[config.mk]
export PLATFORM = asap7
export DESIGN_NAME = intersection_controller_flat
export DESIGN_NICKNAME = d
export VERILOG_FILES = /design/src/rtl/tl_pkg.sv /design/src/rtl/intersection_controller_if.sv /design/src/rtl/tl_phase_timer.sv /design/src/rtl/intersection_controller.sv /design/src/flat_wrapper.sv
export SDC_FILE = /design/constraint.sdc
export NUM_CORES = 1
export LEC_CHECK = 0
export BUFFER_PORTS_ARGS = -buffer_cell BUFx2_ASAP7_75t_R
export CAP_MARGIN = 20
export CORE_MARGIN = 1
export CORE_UTILIZATION = 30
export CORNER = WC
export CTS_BUF_LIST = BUFx8_ASAP7_75t_R
export DETAILED_ROUTE_END_ITERATION = 10
export HOLD_SLACK_MARGIN = 6.0
export PLACE_DENSITY = 0.47
export SYNTH_ARGS = -nofsm -noshare
export SYNTH_HDL_FRONTEND = slang
export SYNTH_SLANG_ARGS = --single-unit
[constraint.sdc]
# times in ps, capacitances in fF
create_clock -name clk -period 920 [get_ports clk]
set_input_delay 184 -clock clk [delete_from_list [all_inputs] [get_ports clk]]
set_output_delay 184 -clock clk [all_outputs]
set_load 10 [all_outputs]
[src/rtl/tl_pkg.sv]
// Shared types and default timing for the intersection controller.
// Phase codes double as the debug encoding exported on the phase port.
package tl_pkg;

  typedef enum logic [2:0] {
    RED_A = 3'd0,
    GRN_A = 3'd1,
    YEL_A = 3'd2,
    RED_B = 3'd3,
    GRN_B = 3'd4,
    YEL_B = 3'd5,
    WALK  = 3'd6
  } state_e;

  typedef enum logic {
    DIR_A = 1'b0,
    DIR_B = 1'b1
  } dir_e;

  typedef struct packed {
    logic red;
    logic yellow;
    logic green;
  } lamp_t;

  localparam lamp_t LAMP_RED    = 3'b100;
  localparam lamp_t LAMP_YELLOW = 3'b010;
  localparam lamp_t LAMP_GREEN  = 3'b001;

  localparam int DEF_MIN_GREEN     = 4;
  localparam int DEF_MAX_GREEN     = 8;
  localparam int DEF_YELLOW_CYCLES = 2;
  localparam int DEF_ALLRED_CYCLES = 1;
  localparam int DEF_WALK_CYCLES   = 3;
  localparam int DEF_TW            = 8;

  // A head is red in every state except its own green and yellow.
  function automatic lamp_t lamp_for(state_e s, state_e grn, state_e yel);
    lamp_t l;
    l = LAMP_RED;
    if (s == grn)      l = LAMP_GREEN;
    else if (s == yel) l = LAMP_YELLOW;
    return l;
  endfunction

endpackage

[src/rtl/intersection_controller_if.sv]
// Request and lamp bundle between the junction controller and its surroundings.
// slave is the controller side; master is the sensor/lamp side.
interface intersection_controller_if;
  logic       enable;
  logic       car_a;
  logic       car_b;
  logic       ped_req;
  logic       a_red;
  logic       a_yellow;
  logic       a_green;
  logic       b_red;
  logic       b_yellow;
  logic       b_green;
  logic       walk;
  logic [2:0] phase;

  modport master (
    output enable, car_a, car_b, ped_req,
    input  a_red, a_yellow, a_green, b_red, b_yellow, b_green, walk, phase
  );

  modport slave (
    input  enable, car_a, car_b, ped_req,
    output a_red, a_yellow, a_green, b_red, b_yellow, b_green, walk, phase
  );
endinterface

[src/rtl/tl_phase_timer.sv]
// Phase timer: counts enabled cycles spent in the current state.
// done flags the last enabled cycle of a phase lasting duration cycles.
module tl_phase_timer #(
  parameter int TW = 8
) (
  input  logic          clk,
  input  logic          reset,
  input  logic          clear,
  input  logic          advance,
  input  logic [TW:0]   duration,
  output logic [TW-1:0] count,
  output logic          done
);

  // duration is one bit wider than count so that 2^TW is representable.
  assign done = advance && ({1'b0, count} == (duration - (TW+1)'(1)));

  // NOTE: sequential state is always assigned with <= so every flop samples pre-edge values.
  always_ff @(posedge clk) begin
    if (reset)        count <= '0;
    else if (advance) count <= clear ? '0 : count + TW'(1);
  end

endmodule

[src/rtl/intersection_controller.sv]
// Two-head junction sequencer with demand-shortened greens and a pedestrian walk phase.
// Lamps are registered from the next-state decode so they change on the same edge as the state.
module intersection_controller
  import tl_pkg::*;
#(
  parameter int MIN_GREEN     = DEF_MIN_GREEN,
  parameter int MAX_GREEN     = DEF_MAX_GREEN,
  parameter int YELLOW_CYCLES = DEF_YELLOW_CYCLES,
  parameter int ALLRED_CYCLES = DEF_ALLRED_CYCLES,
  parameter int WALK_CYCLES   = DEF_WALK_CYCLES,
  parameter int TW            = DEF_TW
) (
  input logic                      clk,
  input logic                      reset,
  intersection_controller_if.slave bus
);

  localparam logic [TW:0]   D_ALLRED = (TW+1)'(ALLRED_CYCLES);
  localparam logic [TW:0]   D_GREEN  = (TW+1)'(MAX_GREEN);
  localparam logic [TW:0]   D_YELLOW = (TW+1)'(YELLOW_CYCLES);
  localparam logic [TW:0]   D_WALK   = (TW+1)'(WALK_CYCLES);
  localparam logic [TW-1:0] MIN_LAST = TW'(MIN_GREEN - 1);

  state_e        state;
  state_e        next_state;
  dir_e          last_dir;
  logic          pend_a;
  logic          pend_b;
  logic          ped_pend;
  logic [TW:0]   duration;
  logic [TW-1:0] timer_count;
  logic          done;
  logic          green_min;
  lamp_t         lamp_a;
  lamp_t         lamp_b;
  logic          walk_q;

  tl_phase_timer #(.TW(TW)) u_timer (
    .clk      (clk),
    .reset    (reset),
    .clear    (next_state != state),
    .advance  (bus.enable),
    .duration (duration),
    .count    (timer_count),
    .done     (done)
  );

  assign green_min = timer_count >= MIN_LAST;

  // NOTE: every always_comb output gets a default first so no path can infer a latch.
  always_comb begin
    duration = D_ALLRED;
    unique case (state)
      GRN_A, GRN_B: duration = D_GREEN;
      YEL_A, YEL_B: duration = D_YELLOW;
      WALK:         duration = D_WALK;
      default:      duration = D_ALLRED;
    endcase
  end

  always_comb begin
    next_state = state;
    if (bus.enable) begin
      unique case (state)
        RED_A: if (done) next_state = GRN_A;
        GRN_A: if (done || (green_min && (pend_b || ped_pend))) next_state = YEL_A;
        YEL_A: if (done) next_state = ped_pend ? WALK : RED_B;
        RED_B: if (done) next_state = GRN_B;
        GRN_B: if (done || (green_min && (pend_a || ped_pend))) next_state = YEL_B;
        YEL_B: if (done) next_state = ped_pend ? WALK : RED_A;
        WALK:  if (done) next_state = (last_dir == DIR_A) ? RED_B : RED_A;
        default: next_state = RED_A;
      endcase
    end
  end

  // Demand latches run even while paused; clearing on green/walk entry beats a same-edge request.
  always_ff @(posedge clk) begin
    if (reset) begin
      state    <= RED_A;
      last_dir <= DIR_B;
      pend_a   <= 1'b0;
      pend_b   <= 1'b0;
      ped_pend <= 1'b0;
      lamp_a   <= LAMP_RED;
      lamp_b   <= LAMP_RED;
      walk_q   <= 1'b0;
    end else begin
      state <= next_state;
      if (state == YEL_A && next_state != YEL_A) last_dir <= DIR_A;
      if (state == YEL_B && next_state != YEL_B) last_dir <= DIR_B;
      pend_a   <= (next_state == GRN_A && state != GRN_A) ? 1'b0 : (pend_a   | bus.car_a);
      pend_b   <= (next_state == GRN_B && state != GRN_B) ? 1'b0 : (pend_b   | bus.car_b);
      ped_pend <= (next_state == WALK  && state != WALK)  ? 1'b0 : (ped_pend | bus.ped_req);
      lamp_a   <= lamp_for(next_state, GRN_A, YEL_A);
      lamp_b   <= lamp_for(next_state, GRN_B, YEL_B);
      walk_q   <= (next_state == WALK);
    end
  end

  assign bus.a_red    = lamp_a.red;
  assign bus.a_yellow = lamp_a.yellow;
  assign bus.a_green  = lamp_a.green;
  assign bus.b_red    = lamp_b.red;
  assign bus.b_yellow = lamp_b.yellow;
  assign bus.b_green  = lamp_b.green;
  assign bus.walk     = walk_q;
  assign bus.phase    = state;

endmodule
[src/flat_wrapper.sv]
// flat-port wrapper written by rule: the top's interface ports become plain ports
module intersection_controller_flat import tl_pkg::*;
#(
  parameter int MIN_GREEN     = DEF_MIN_GREEN,
  parameter int MAX_GREEN     = DEF_MAX_GREEN,
  parameter int YELLOW_CYCLES = DEF_YELLOW_CYCLES,
  parameter int ALLRED_CYCLES = DEF_ALLRED_CYCLES,
  parameter int WALK_CYCLES   = DEF_WALK_CYCLES,
  parameter int TW            = DEF_TW
)
  (clk, reset, bus_enable, bus_car_a, bus_car_b, bus_ped_req, bus_a_red, bus_a_yellow, bus_a_green, bus_b_red, bus_b_yellow, bus_b_green, bus_walk, bus_phase);
  intersection_controller_if bus_i ();
  input logic clk;
  input logic reset;
  input wire logic [$bits(bus_i.enable)-1:0] bus_enable;
  input wire logic [$bits(bus_i.car_a)-1:0] bus_car_a;
  input wire logic [$bits(bus_i.car_b)-1:0] bus_car_b;
  input wire logic [$bits(bus_i.ped_req)-1:0] bus_ped_req;
  output wire logic [$bits(bus_i.a_red)-1:0] bus_a_red;
  output wire logic [$bits(bus_i.a_yellow)-1:0] bus_a_yellow;
  output wire logic [$bits(bus_i.a_green)-1:0] bus_a_green;
  output wire logic [$bits(bus_i.b_red)-1:0] bus_b_red;
  output wire logic [$bits(bus_i.b_yellow)-1:0] bus_b_yellow;
  output wire logic [$bits(bus_i.b_green)-1:0] bus_b_green;
  output wire logic [$bits(bus_i.walk)-1:0] bus_walk;
  output wire logic [$bits(bus_i.phase)-1:0] bus_phase;
  assign bus_i.enable = bus_enable;
  assign bus_i.car_a = bus_car_a;
  assign bus_i.car_b = bus_car_b;
  assign bus_i.ped_req = bus_ped_req;
  assign bus_a_red = bus_i.a_red;
  assign bus_a_yellow = bus_i.a_yellow;
  assign bus_a_green = bus_i.a_green;
  assign bus_b_red = bus_i.b_red;
  assign bus_b_yellow = bus_i.b_yellow;
  assign bus_b_green = bus_i.b_green;
  assign bus_walk = bus_i.walk;
  assign bus_phase = bus_i.phase;
  intersection_controller #(.MIN_GREEN(MIN_GREEN), .MAX_GREEN(MAX_GREEN), .YELLOW_CYCLES(YELLOW_CYCLES), .ALLRED_CYCLES(ALLRED_CYCLES), .WALK_CYCLES(WALK_CYCLES), .TW(TW)) u_core (.clk(clk), .reset(reset), .bus(bus_i));
endmodule
==> impl_metrics.ini <==
[status]
outcome = finished clean

[power]
power.internal_uw = 37.3
power_frac_comb_pct = 22.2
swShare_pct = 28.1
clock_power_share_pct = 30.9
seq_power_share_pct = 46.9
leakage_nw = 268
power_switching_uw = 14.7
ir_drop_mv = 0.697
power_density_nw_per_um2 = 2280

[sta]
fin_worst_skew_ps = 2.68
finalHoldViolCount = 0
fin_tns_setup_ps = 0
finalCriticalPeriod_ps = 669
timing.final.crit_share_pct = 72.7
slew_viol_final = 0
max_freq_mhz = 1500
slew_headroom_pct = 34.1
fin_hold_ws_ps = 94.2
rsz0062_at_grt = false
setup_violations = 0
worst_pin_slew_ps = 211

[yosys]
ys.flop_type = DFFHQNx1
ys_warn_count = 1
synthCells = 161
synthArstFlopShare_pct = 0
syn-cell-area_um2 = 20.8
yosysUniqueCellTypes = 34
synth_seq_area_share_pct = 30.8
syn_area_per_cell_um2 = 0.129
synth-seq-cells = 22
syn_nets = 167

[worst_setup_path]
endpoint_kind = flop
slowest_delay_ps = 156
required_ps = 979
slowest_stage = DFFHQNx1
arrival_ps = 727
start_kind = flop
critical_path_class = reg -> reg
path_max_fanout = 16
path_cells = NAND2x1 -> XNOR2x2 -> AO211x2 -> OR3x1 -> OR3x1 -> AO32x1 -> OR4x1 -> OA211x2
cp_common_cell = OR3x1

[clock_tree]
cts-htree-levels = 1
clock_path_buffers = 2
cts_hold_buf = 0
cts_tree = built
cts_buffers = 3
cts_sinks = 22
cts.clk_slew.worst_paths_ps = 24
clock_latency_ps = 64
cts_setup_buffers = 0
root_buffer = BUFx8
cts_resized = 0

[routing]
vias = 1387
first_pass_iters = 3
wire_per_inst_um = 1.66
detail-route-antenna-nets = 0
via_per_inst = 6.14
drtIter0Drc = 38
drc_errors = 0
drt_wl_total_um = 375

[flow_run]
maxCapViolations = 0

[cells_and_area]
antennaDiodeCount = 0
regArea_um2 = 6.42
fin_cells = 226
final_util_pct = 34.4
layout_commonest_cell = DFFHQNx1
nFillCells = 338
nNetsFinal = 173
area_growth_pct = 10.5
drive_gt1_share_pct = 35.5
multiInputGateArea_um2 = 12.3
fin_area_um2 = 23.0
final_cell_mix = 22 x DFFHQNx1, 16 x INVx1, 15 x BUFx2, 10 x AND3x1, 10 x OR3x1

[place]
post_dp_cell_area_um2 = 22.4
place_inst = 222
gp_congestion = 0.546
dpl.hpwl_um = 285
portBuffers = 15

[floorplanning]
die_area_um2 = 107
initial_core_util_pct = 31.1
io-pin-count = 16
fp.dieW_um = 10.3
coreArea_um2 = 66.9
chipHeight_um = 10.3
std_cell_rows = 30

[hold_path]
hp-class = reg -> reg

[global_routing]
grt-ovfl-total = 0
grt_pass1_wl_um = 615
grt_start_max_net_pins = 17
grt_pass1_vias = 1275
grtUsageTotal_pct = 4.39
flip-flops by register name, summed over array words and instances (netlist names):
name,cells
u_core.u_timer.count,8
u_core.bus.phase,3
u_core.bus.a_green,1
u_core.bus.a_red,1
u_core.bus.a_yellow,1
u_core.bus.b_green,1
u_core.bus.b_red,1
u_core.bus.b_yellow,1
u_core.bus.walk,1
u_core.last_dir,1
u_core.ped_pend,1
u_core.pend_a,1
u_core.pend_b,1
synthesized netlist by cell type, types with 4 or more instances:
| cell type | instances | area [um2] |
|---|---|---|
| OR4x1 | 4 | 0.408 |
| OA211x2 | 6 | 0.700 |
| NOR2x1 | 6 | 0.525 |
| DFFHQNx1 | 22 | 6.42 |
| AO21x1 | 6 | 0.525 |
| XOR2x2 | 5 | 0.802 |
| OAI21x1 | 4 | 0.467 |
| AND2x2 | 8 | 0.700 |
| BUFx2 | 10 | 0.729 |
| INVx1 | 16 | 0.700 |
| AND3x1 | 10 | 0.875 |
| NAND3x1 | 6 | 0.962 |
| NAND2x1 | 7 | 0.612 |
| AND4x1 | 6 | 0.612 |
| OR3x1 | 10 | 0.875 |
| OA21x2 | 5 | 0.510 |
| XNOR2x2 | 5 | 0.802 |
final cells by class:
cell class | count | share of cell area (%)
Multi-Input combinational cell | 107 | 53.5
Sequential cell | 22 | 27.9
Clock buffer | 3 | 2.28
Inverter | 18 | 3.61
Clock inverter | 1 | 0.317
Tap cell | 60 | 7.61
Timing Repair Buffer | 15 | 4.76
cells by family (layout without fill, tap and decap cells):
kind of cell | count (synthesis) | count (layout) | synth area share (%)
AND/OR/NAND/NOR | 64 | 64 | 30.8
XOR/XNOR | 10 | 10 | 7.71
buffers and inverters | 32 | 37 | 10.0
flip-flops | 22 | 22 | 30.8
AO/OA/AOI/OAI | 33 | 33 | 20.7
power by group through the flow:
| stage | Combinational (mW) | Sequential, mW | Clock [mW] |
|---|---|---|---|
| after global placement | 0.0116 | 0.0253 | 0 |
| after floorplan | 0.0115 | 0.0245 | 0 |
| final | 0.0116 | 0.0246 | 0.0162 |
| after detailed placement | 0.0116 | 0.0253 | 0 |
| after CTS | 0.0116 | 0.0246 | 0.0166 |
| after global routing | 0.0121 | 0.0246 | 0.0173 |
per-stage QoR:
stage | power (mW) | worst slack, ps
after floorplan | 0.0361 | 296
after global placement | 0.0369 | 269
after detailed placement | 0.0369 | 262
after CTS | 0.0528 | 258
after global routing | 0.0540 | 238
final | 0.0523 | 251
metal layers:
metal  vias to the layer above  share of wire (%)  global-route usage (%)  wire (um)
M1                         572                  -                       -          -
M2                         741                 43                    9.96        163
M3                          64                 47                    8.63        178
M4                          10                6.4                    1.38         24
M5                           0                2.4                    1.25          9
M6                           0                  0                       0          0
M7                           -                  0                       0          0
worst max-delay path, delay by kind of cell, from the launching register on:
family | cells | cell delay, ps
simple gates | 4 | 249
compound gates | 3 | 183
flops | 1 | 156
xor+xnor | 1 | 73
final timing paths:
path / start / to / slack [ps] / depth (start not counted)
worst min-delay path: u_core.last_dir / u_core.last_dir / 94 / 1
worst min register to register: u_core.last_dir / u_core.last_dir / 94 / 1
worst max register to register: u_core.bus.phase[0] / u_core.ped_pend / 251 / 8
worst max-delay path: u_core.bus.phase[0] / u_core.ped_pend / 251 / 8
Note: power is estimated with default switching activity, not from simulation.
